===== config.mk =====
export PLATFORM = asap7
export DESIGN_NAME = comp_sel_stream
export DESIGN_NICKNAME = d
export VERILOG_FILES = /design/src/rtl/comp_sel_stream.sv
export SDC_FILE = /design/constraint.sdc
export NUM_CORES = 1
export LEC_CHECK = 0
export BUFFER_PORTS_ARGS = -buffer_cell BUFx2_ASAP7_75t_R
export CORE_MARGIN = 0.75
export CORE_UTILIZATION = 47
export CORNER = BC
export CTS_CLUSTER_SIZE = 8
export DETAILED_ROUTE_END_ITERATION = 8
export PLACE_DENSITY = 0.89
export SETUP_SLACK_MARGIN = 40.0
export SYNTH_ARGS = -nofsm -noshare
export SYNTH_HDL_FRONTEND = slang
export SYNTH_SLANG_ARGS = --single-unit

===== constraint.sdc =====
# times in ps, capacitances in fF
create_clock -name clk -period 480 [get_ports clk]
set_clock_uncertainty 10 [all_clocks]
set_input_delay 24 -clock clk [delete_from_list [all_inputs] [get_ports clk]]
set_output_delay 24 -clock clk [all_outputs]
set_load 2 [all_outputs]

===== src/rtl/comp_sel_stream.sv =====
//------------------------------------------------------------------------------
// Module      : comp_sel_stream
// Description : N-way compressed-block selector/streamer. Picks the smallest
//               encoder output per block, streams it, drains the others.
//               Optional header beat enabled by macro COMP_SEL_HDR_EN.
// Revision    : 1.0 - initial release
//------------------------------------------------------------------------------
`default_nettype none

module comp_sel_stream #(
   parameter int N_CH      = 3,
   parameter int D_W       = 64,
   parameter int S_W       = 11,
   parameter int BLK_WORDS = 8
) (
   input  logic                      clk,
   input  logic                      rst_n,
   input  logic [N_CH*S_W-1:0]       size_i,
   input  logic [N_CH-1:0]           size_emp_i,
   input  logic [N_CH*D_W-1:0]       data_i,
   input  logic [N_CH-1:0]           data_emp_i,
   input  logic                      ready_i,
   output logic                      size_rd_o,
   output logic [N_CH-1:0]           data_rd_o,
   output logic [D_W-1:0]            data_o,
   output logic                      valid_o,
   output logic                      sop_o,
   output logic                      eop_o,
   output logic [$clog2(N_CH)-1:0]   sel_o,
   output logic                      busy_o,
   output logic                      err_o
);

   localparam int c_SEL_W    = $clog2(N_CH);
   localparam int c_CNT_W    = $clog2(BLK_WORDS + 1);
   localparam int c_MAX_BITS = BLK_WORDS * D_W;

   typedef enum logic [1:0] {
      ST_IDLE   = 2'd0,
      ST_SEL    = 2'd1,
      ST_HDR    = 2'd2,
      ST_STREAM = 2'd3
   } state_t;

   state_t               r_state;
   logic [c_SEL_W-1:0]   r_sel;
   logic [c_CNT_W-1:0]   r_win_cnt;
   logic [c_CNT_W-1:0]   r_drain_cnt [N_CH];
   logic                 r_first;
   logic                 r_err;
`ifdef COMP_SEL_HDR_EN
   logic [S_W-1:0]       r_win_size;
   logic [D_W-1:0]       w_hdr;
`endif

   logic [c_SEL_W-1:0]   w_win;
   logic [S_W-1:0]       w_win_size;
   logic                 w_over;
   logic                 w_active;
   logic                 w_win_empty;
   logic [D_W-1:0]       w_win_data;
   logic                 w_beat;
   logic [c_CNT_W-1:0]   w_win_nxt;
   logic [c_CNT_W-1:0]   w_drain_nxt [N_CH];
   logic                 w_done;

   // Block length in words: at least one word, saturated at the raw block size.
   function automatic logic [c_CNT_W-1:0] f_words(input logic [S_W-1:0] s);
      int unsigned v;
      v = (32'(s) + 32'(D_W) - 32'd1) / 32'(D_W);
      if (v == 0) v = 1;
      if (v > 32'(BLK_WORDS)) v = 32'(BLK_WORDS);
      return c_CNT_W'(v);
   endfunction

   // Strict less-than keeps the lowest index on ties.
   always_comb begin
      w_win      = '0;
      w_win_size = size_i[S_W-1:0];
      w_over     = 1'b0;
      for (int k = 0; k < N_CH; k++) begin
         if (32'(size_i[k*S_W +: S_W]) > 32'(c_MAX_BITS)) w_over = 1'b1;
         if (size_i[k*S_W +: S_W] < w_win_size) begin
            w_win      = c_SEL_W'(k);
            w_win_size = size_i[k*S_W +: S_W];
         end
      end
   end

   always_comb begin
      w_active    = (r_state == ST_HDR) || (r_state == ST_STREAM);
      w_win_empty = 1'b1;
      w_win_data  = '0;
      for (int k = 0; k < N_CH; k++) begin
         if (r_sel == c_SEL_W'(k)) begin
            w_win_empty = data_emp_i[k];
            w_win_data  = data_i[k*D_W +: D_W];
         end
      end
`ifdef COMP_SEL_HDR_EN
      w_hdr        = '0;
      w_hdr[23:16] = 8'(r_sel);
      w_hdr[15:0]  = 16'(r_win_size);
`endif
      valid_o = 1'b0;
      data_o  = '0;
      sop_o   = 1'b0;
      eop_o   = 1'b0;
      case (r_state)
         ST_STREAM: begin
            if (!w_win_empty && (r_win_cnt != '0)) begin
               valid_o = 1'b1;
               data_o  = w_win_data;
               sop_o   = r_first;
               eop_o   = (r_win_cnt == c_CNT_W'(1));
            end
         end
`ifdef COMP_SEL_HDR_EN
         ST_HDR: begin
            valid_o = 1'b1;
            data_o  = w_hdr;
            sop_o   = 1'b1;
         end
`endif
         default: ;
      endcase
      w_beat = valid_o & ready_i;

      // Losers drain regardless of downstream ready.
      data_rd_o = '0;
      w_win_nxt = r_win_cnt;
      w_done    = 1'b1;
      for (int k = 0; k < N_CH; k++) begin
         w_drain_nxt[k] = r_drain_cnt[k];
         if (r_sel == c_SEL_W'(k)) begin
            if ((r_state == ST_STREAM) && w_beat) data_rd_o[k] = 1'b1;
         end else if (w_active && (r_drain_cnt[k] != '0) && !data_emp_i[k]) begin
            data_rd_o[k]   = 1'b1;
            w_drain_nxt[k] = r_drain_cnt[k] - c_CNT_W'(1);
         end
         if (w_drain_nxt[k] != '0) w_done = 1'b0;
      end
      if ((r_state == ST_STREAM) && w_beat) w_win_nxt = r_win_cnt - c_CNT_W'(1);
      if (w_win_nxt != '0) w_done = 1'b0;
   end

   always_ff @(posedge clk or negedge rst_n) begin
      if (!rst_n) begin
         r_state   <= ST_IDLE;
         r_sel     <= '0;
         r_win_cnt <= '0;
         r_first   <= 1'b0;
         r_err     <= 1'b0;
         for (int k = 0; k < N_CH; k++) r_drain_cnt[k] <= '0;
`ifdef COMP_SEL_HDR_EN
         r_win_size <= '0;
`endif
      end else begin
         case (r_state)
            ST_IDLE: begin
               if (size_emp_i == '0) r_state <= ST_SEL;
            end
            ST_SEL: begin
               r_sel     <= w_win;
               r_win_cnt <= f_words(w_win_size);
               r_first   <= 1'b1;
               if (w_over) r_err <= 1'b1;
               for (int k = 0; k < N_CH; k++)
                  r_drain_cnt[k] <= (c_SEL_W'(k) == w_win) ? '0 : f_words(size_i[k*S_W +: S_W]);
`ifdef COMP_SEL_HDR_EN
               r_win_size <= w_win_size;
               r_state    <= ST_HDR;
`else
               r_state    <= ST_STREAM;
`endif
            end
`ifdef COMP_SEL_HDR_EN
            ST_HDR: begin
               r_first <= 1'b0;
               for (int k = 0; k < N_CH; k++) r_drain_cnt[k] <= w_drain_nxt[k];
               if (ready_i) r_state <= ST_STREAM;
            end
`endif
            ST_STREAM: begin
               r_win_cnt <= w_win_nxt;
               for (int k = 0; k < N_CH; k++) r_drain_cnt[k] <= w_drain_nxt[k];
               if (w_beat) r_first <= 1'b0;
               if (w_done) r_state <= ST_IDLE;
            end
            default: r_state <= ST_IDLE;
         endcase
      end
   end

   assign size_rd_o = (r_state == ST_SEL);
   assign busy_o    = (r_state != ST_IDLE);
   assign sel_o     = r_sel;
   assign err_o     = r_err;

endmodule

`default_nettype wire


==> results of run 1 <==
## synthesized netlist by cell type, types with 3 or more instances
library cell,count,share of area (%)
AO21x1,91,12
NOR2x1,14,1.8
DFFASRHQNx1,22,12
OA211x2,12,2.1
AOI221x1,3,0.90
OR4x1,14,2.1
XOR2x2,6,1.4
OR3x1,14,1.8
AO32x1,3,0.52
AOI21x1,10,1.7
AO22x1,70,14
XNOR2x2,13,3.1
AND3x1,26,3.4
OA21x2,15,2.3
INVx1,47,3.0
NAND2x1,23,3.0
AO221x1,8,1.7
AND2x2,143,18
BUFx3,4,0.52
OAI21x1,5,0.86
OAI22x1,4,0.86
AND4x1,6,0.90
OR2x2,9,1.2
BUFx2,43,4.6
AOI211x1,3,0.78
## worst max path at each step
stage,slack [ps],cells after the start,endpoint,startpoint
2_1_floorplan,113,14,r_win_cnt[3],size_i[10]
3_5_place_dp,70,14,r_win_cnt[3],size_i[21]
6_report,102,7,data_o[56],sel_o[0]
4_1_cts,111,14,r_win_cnt[3],size_i[21]
3_3_place_gp,74,14,r_win_cnt[3],size_i[10]
5_1_grt,98,14,r_win_cnt[3],size_i[21]
## area by class of cell
cell class | instances | area, um2 | share of cell area (%)
Clock buffer | 3 | 0.306 | 0.335
Clock inverter | 1 | 0.0729 | 0.0799
Inverter | 48 | 2.11 | 2.32
Multi-Input combinational cell | 513 | 53.4 | 58.5
Sequential cell | 22 | 8.34 | 9.14
Tap cell | 88 | 2.57 | 2.81
Tie cell | 22 | 0.962 | 1.05
Timing Repair Buffer | 321 | 23.5 | 25.7
## registers in the layout, summed over array words and instances, names as in the netlist
register and flops:
r_first 1, sel_o 2, r_win_cnt 4, r_drain_cnt 12, r_state 2, err_o 1
## power by group
group          leakage (nW)  switching [W]  internal, W
clock                 0.277      0.0000229    0.0000162
sequential             2.55      0.0000476     0.000115
combinational          52.4       0.000549     0.000632
## stage by stage
step	instances	area [um2]
2_1_floorplan	654	68.6
3_3_place_gp	1007	90.4
3_5_place_dp	1007	90.4
4_1_cts	1018	91.3
5_1_grt	1018	91.3
6_report	1018	91.3
## worst max-delay path, stage by stage (launching register included)
cell and delay [ps]:
DFFASRHQNx1 44, BUFx3 48, AND2x2 30, AO221x1 22, AOI211x1 10, BUFx3 33
AND2x2 41, BUFx2 17
## logic make-up after synthesis
group | count (synthesis)
AOI/OAI and AO/OA | 235
and+or+nand+nor | 256
DFF | 22
buffers and inverters | 97
xor gates and xnor gates | 20
other | 1
adders and majority gates | 2
## routing by layer
layer | share of wire (%) | up-vias | GRT usage (%)
M1 | - | 2831 | -
M2 | 32 | 3662 | 29.4
M3 | 48 | 692 | 27.8
M4 | 14 | 177 | 3.88
M5 | 6.2 | 0 | 4.04
M6 | 0 | 0 | 0
M7 | 0 | - | 0
## timing repair
item / CTS / global route
hold endpoints to repair: 24 / 0
hold buffers: 7 / 0
setup endpoints to repair: 0 / 0
==> out/results.ini, run 1 <==
[cts]
cts_tree = built
ctsResizeCount = 0
clock_latency_ps = 41
htree_levels = 1
numCtsBuffers = 3
cts_setup_buffers = 0
cts_sinks = 22
clk_pin_slew_ps = 19
clockBufferDepth = 2
cts-root-buf = BUFx4

[detailed_routing]
via_per_inst = 7.23
wl_um = 2120
ant_nets = 0
drc = 0
wl_m2_um = 684
wl_per_cell_um = 2.09
vias = 7362
dr_wl_m3_um = 1010
drt_iter0_drc = 235
routed-wl-m4_um = 295
dr.pass1.iters = 4

[synthesis]
synth-compound-area-share_pct = 39.7
synth-seq-area-share_pct = 12.3
syn_inst = 633
yosys.area_share.simple_pct = 34.0
synth.distinct_cells = 43
ys.flop_type = DFFASRHQNx1
async_reset_ff_share_pct = 100
netlist_area_um2 = 67.7
synth_comb_area_leader = compound AO/OA/AOI/OAI gates
synthXorXnorAreaFrac_pct = 4.76
yosys.area_share.adder_pct = 0.388
syn_area_per_cell_um2 = 0.107
yosys_warnings = 1
synth-seq-cells = 22

[timing]
fin_crit_sh_pct = 78.8
final-setup-viol-count = 0
min_period_ps = 378
drv_slew = 0
max_freq_mhz = 2640
fin_tns_setup_ps = 0
grt_setup_unrepaired = false
whs_ps = 3.74
relSlewSlack_pct = 47.9
worst_pin_slew_ps = 167
hold_violations = 0
setup_ws_ps = 102

[layout]
syn_to_final_growth_pct = 34.8
fillers = 820
layout_commonest_cell = BUFx2
final_nets = 1165
final_cell_mix = BUFx2, AND2x2, AO21x1
n_antenna_cell = 0
post-route-util_pct = 64.1
final_layout_size_suffix_gt1_share_pct = 57.7

[floorplanning]
rows = 44
die-area_um2 = 182
start_util_pct = 47.5
die_x_um = 13.5
core_area_um2 = 142
ioPinCount = 309
die-height_um = 13.5

[global_route]
grt.total_usage_pct = 13.5
grt_max_degree = 68
grt.overflow.total = 0
grt_pass1_wl_um = 3200
grt_pass1_vias = 6663

[hold_path]
worstHoldPathType = input pin to register
min_path_cells = 3
hold_start = size_i[10]
min_to = r_drain_cnt[9]

[place]
dp_hpwl_um = 1710
gp_congestion = 0.632
pre_cts_ws_ps = 69.7
port_buffers = 308

[power_and_ir_drop]
p_leak_nw = 55.2
total_power_w = 0.00138
ir_worst_vdd_mv = 3.71
power_density_nw_per_um2 = 15200

[setup_path]
r2r-start = r_state[0]
critical_path_class = register to output port
path_max_fanout = 67
r2r-end = r_win_cnt[3]
r2r_slack_ps = 165
worstPathArrival_ps = 344
worstPathRequired_ps = 446
reg2regPathDepth = 5
cp-end-kind = output port
worstSetupStartpointType = register

[job]
timing.max_cap.violations = 0

[run_status]
status = finished clean

(Power assumes the default switching activity.)
==> run 2: changes to the inputs <==
--- a/config.mk
+++ b/config.mk
@@ -7,11 +7,11 @@
 export LEC_CHECK = 0
 export BUFFER_PORTS_ARGS = -buffer_cell BUFx2_ASAP7_75t_R
 export CORE_MARGIN = 0.75
-export CORE_UTILIZATION = 47
+export CORE_UTILIZATION = 43
 export CORNER = BC
 export CTS_CLUSTER_SIZE = 8
 export DETAILED_ROUTE_END_ITERATION = 8
-export PLACE_DENSITY = 0.89
+export PLACE_DENSITY = 0.86
 export SETUP_SLACK_MARGIN = 40.0
 export SYNTH_ARGS = -nofsm -noshare
 export SYNTH_HDL_FRONTEND = slang
==> constraint.sdc (replaced) <==
# times in ps, capacitances in fF
create_clock -name clk -period 325 [get_ports clk]
set_clock_uncertainty 10 [all_clocks]
set_input_delay 16.25 -clock clk [delete_from_list [all_inputs] [get_ports clk]]
set_output_delay 16.25 -clock clk [all_outputs]
set_load 2 [all_outputs]
==> run 2 against run 1 <==
Effect of this change:
- sequential power is 43% higher
- clock power is 76% higher
- critical path depth is 8 higher
- register-to-register slack worse by 110 ps
- cell count is 7.0% higher
- first-iteration DRC count is 6.0% lower
- via count is 5.7% higher
- wire length is 7.7% higher
- critical endpoint is now r_win_cnt[3]
==> out/results.ini, run 2 (synthesis results as in run 1) <==
[hold_path]
worstHoldPathType = input pin to register  ; unchanged
min_to = r_drain_cnt[9]  ; unchanged
hold_start = size_i[10]  ; unchanged
min_path_cells = 4  ; was 3

[layout]
largest_register_ff_count = 12  ; unchanged
layout_commonest_cell = BUFx2  ; unchanged
top_register = r_drain_cnt  ; unchanged
final_nets = 1232  ; was 1165
reg_top3 = r_drain_cnt x12, r_win_cnt x4  ; unchanged
syn_to_final_growth_pct = 45.9  ; was 34.8%
fillers = 852  ; was 820
n_antenna_cell = 0  ; unchanged
final_cell_mix = BUFx2, AND2x2, AO21x1  ; unchanged
post-route-cell-area_um2 = 98.8  ; was 91.3 um2
final_layout_size_suffix_gt1_share_pct = 61.6  ; was 57.7%

[setup_path]
worstPathArrival_ps = 326  ; was 344 ps
r2r-end = r_state[0]  ; was r_win_cnt[3]
r2r-start = sel_o[1]  ; was r_state[0]
worstSetupStartpointType = input pin  ; was register
crit_buf_inv = 2  ; was 3
path_max_fanout = 6  ; was 67
reg2regPathDepth = 12  ; was 5
crit_chain = BUFx6f -> XOR2x2 -> AO221x1 -> OR4x1 -> AO21x2 -> BUFx3 -> AO21x1 -> OA211x2 -> AO221x1 -> AO211x2 -> AO31x2 -> OA211x2 -> AO21x1 -> OA211x2 -> AOI22x1  ; was BUFx3 -> AND2x2 -> AO221x1 -> AOI211x1 -> BUFx3 -> AND2x2 -> BUFx2
cpMaxStageDelayCell = OA211x2  ; was BUFx3
slowest_delay_ps = 32  ; was 48 ps
critical_path_class = input pin to register  ; was register to output port
path_common_cell = OA211x2
cp-end-kind = register  ; was output port
r2r_slack_ps = 54  ; was 165 ps
worstPathRequired_ps = 342  ; was 446 ps
crit_family = compound AO/OA/AOI/OAI gates  ; was buffers and inverters

[place]
dp_hpwl_um = 1840  ; was 1710 um
placed_cell_area_um2 = 95.8  ; was 90.4 um2
gp_congestion = 0.656  ; was 0.632
port_buffers = 308  ; unchanged

[power_and_ir_drop]
p_seq_share_pct = 10.8  ; was 11.8%
power_density_nw_per_um2 = 21800  ; was 15200 nW/um2
p_int_w = 0.00120  ; was 0.000763 W
sw_frac_of_total_pct = 44.1  ; was 44.8%
p_leak_nw = 62.1  ; was 55.2 nW
ir_worst_vdd_mv = 7.26  ; was 3.71 mV
power.clock.fraction_pct = 3.2  ; was 2.8%
p_sw_w = 0.000948  ; was 0.000620 W
power.share.combinational_pct = 86.0  ; was 85.4%

[floorplanning]
ioPinCount = 309  ; unchanged
die-height_um = 14.0  ; was 13.5 um
die-area_um2 = 197  ; was 182 um2
start_util_pct = 43.5  ; was 47.5%
rows = 46  ; was 44
die_x_um = 14.0  ; was 13.5 um
core_area_um2 = 156  ; was 142 um2

[timing]
worst_pin_slew_ps = 142  ; was 167 ps
relSlewSlack_pct = 55.6  ; was 47.9%
min_period_ps = 309
fin_tns_setup_ps = 0  ; unchanged
hold_violations = 0  ; unchanged
final-setup-viol-count = 0  ; unchanged
grt_setup_unrepaired = true  ; was false
max_freq_mhz = 3240
drv_slew = 0  ; unchanged
fin_crit_sh_pct = 95.1

[global_route]
m3_usage_pct = 28.1  ; was 27.8%
grt.total_usage_pct = 13.3  ; was 13.5%
grt_max_degree = 68  ; unchanged
grt_pass1_wl_um = 3390  ; was 3200 um
use_m4_pct = 4.31  ; was 3.88%
use_m2_pct = 26.9  ; was 29.4%
grt_pass1_vias = 7113  ; was 6663
grt_busiest_layer = M3  ; was M2
grt.overflow.total = 0  ; unchanged

[detailed_routing]
ant_nets = 0  ; unchanged
dr.pass1.iters = 4  ; unchanged
wl_um = 2290  ; was 2120 um
drt_iter0_drc = 221  ; was 235
drc = 0  ; unchanged
vias = 7778  ; was 7362
via_per_inst = 7.14  ; was 7.23
wl_per_cell_um = 2.10  ; was 2.09 um

[cts]
htree_levels = 1  ; unchanged
clock_latency_ps = 40  ; was 41 ps
cts-root-buf = BUFx4  ; unchanged
cts_tree = built  ; unchanged
clk_pin_slew_ps = 19  ; about the same
clockBufferDepth = 2  ; unchanged
numCtsBuffers = 3  ; unchanged
cts_sinks = 22  ; unchanged

[run_status]
status = finished clean  ; unchanged

[job]
timing.max_cap.violations = 0  ; unchanged

-- run 2: timing repair --
action,in CTS,in global routing
setup buffers,5,2
gates resized for setup,27,23
hold buffers,8,0
hold endpoints to repair,24,0
pin swaps,20,14
cloned,0,2
endpoints found under the setup margin,82,70
-- run 2: per-layer routing --
layer / routed length [um] / up-vias / part of all wire [%]
M1: - / 2964 / -
M2: 664 / 3903 / 29
M3: 1080 / 733 / 47
M4: 368 / 178 / 16
M5: 173 / 0 / 7.6
M6: 0 / 0 / 0
M7: 0 / - / 0
-- run 2: per-stage QoR --
stage | worst slack, ps | utilization [%] | total power [W] | hold WS [ps] | cells
3_5_place_dp | -33.6 | 61.6 | 0.00201 | 19.5 | 1068
5_1_grt | 10.1 | 63.5 | 0.00222 | 1.76 | 1089
4_1_cts | 17.5 | 63.0 | 0.00210 | 1.33 | 1085
2_1_floorplan | -33.0 | - | 0.00159 | -10.7 | 654
6_report | 16.0 | 63.5 | 0.00215 | 2.02 | 1089
3_3_place_gp | -30.1 | 61.6 | 0.00200 | 19.0 | 1068
-- run 2: cell type report --
cell class	instances	area [um2]	area share (%)
Clock buffer	4	0.481	0.487
Inverter	48	2.22	2.24
Multi-Input combinational cell	513	53.6	54.3
Sequential cell	22	8.34	8.44
Tap cell	92	2.68	2.72
Tie cell	22	0.962	0.974
Timing Repair Buffer	388	30.5	30.9
-- run 2: worst max-delay path by stage --
stage	start	to	slack [ps]	depth (start not counted)
final	size_i[10]	r_win_cnt[3]	16	15
after floorplan	size_i[10]	r_win_cnt[3]	-33	14
after detailed placement	size_i[7]	r_win_cnt[3]	-34	14
after global placement	size_i[7]	r_win_cnt[3]	-30	14
after global routing	size_i[10]	r_win_cnt[2]	10	16
after CTS	size_i[10]	r_win_cnt[3]	17	14
-- run 2: worst reg2reg max path: cells and delay by family (launching register included) --
| family | cells | stage delay [ps] |
|---|---|---|
| flip-flops | 1 | 53 |
| buffers and inverters | 2 | 35 |
| AO/OA/AOI/OAI | 2 | 37 |
| AND/OR/NAND/NOR | 8 | 124 |
-- run 2: power by group through the flow --
| stage | Sequential [W] | Combinational (W) | Clock [W] |
|---|---|---|---|
| after floorplan | 0.000219 | 0.00137 | 0 |
| after global placement | 0.000234 | 0.00177 | 0 |
| after detailed placement | 0.000235 | 0.00178 | 0 |
| after CTS | 0.000232 | 0.00180 | 0.0000691 |
| after global routing | 0.000237 | 0.00191 | 0.0000713 |
| final | 0.000233 | 0.00185 | 0.0000688 |
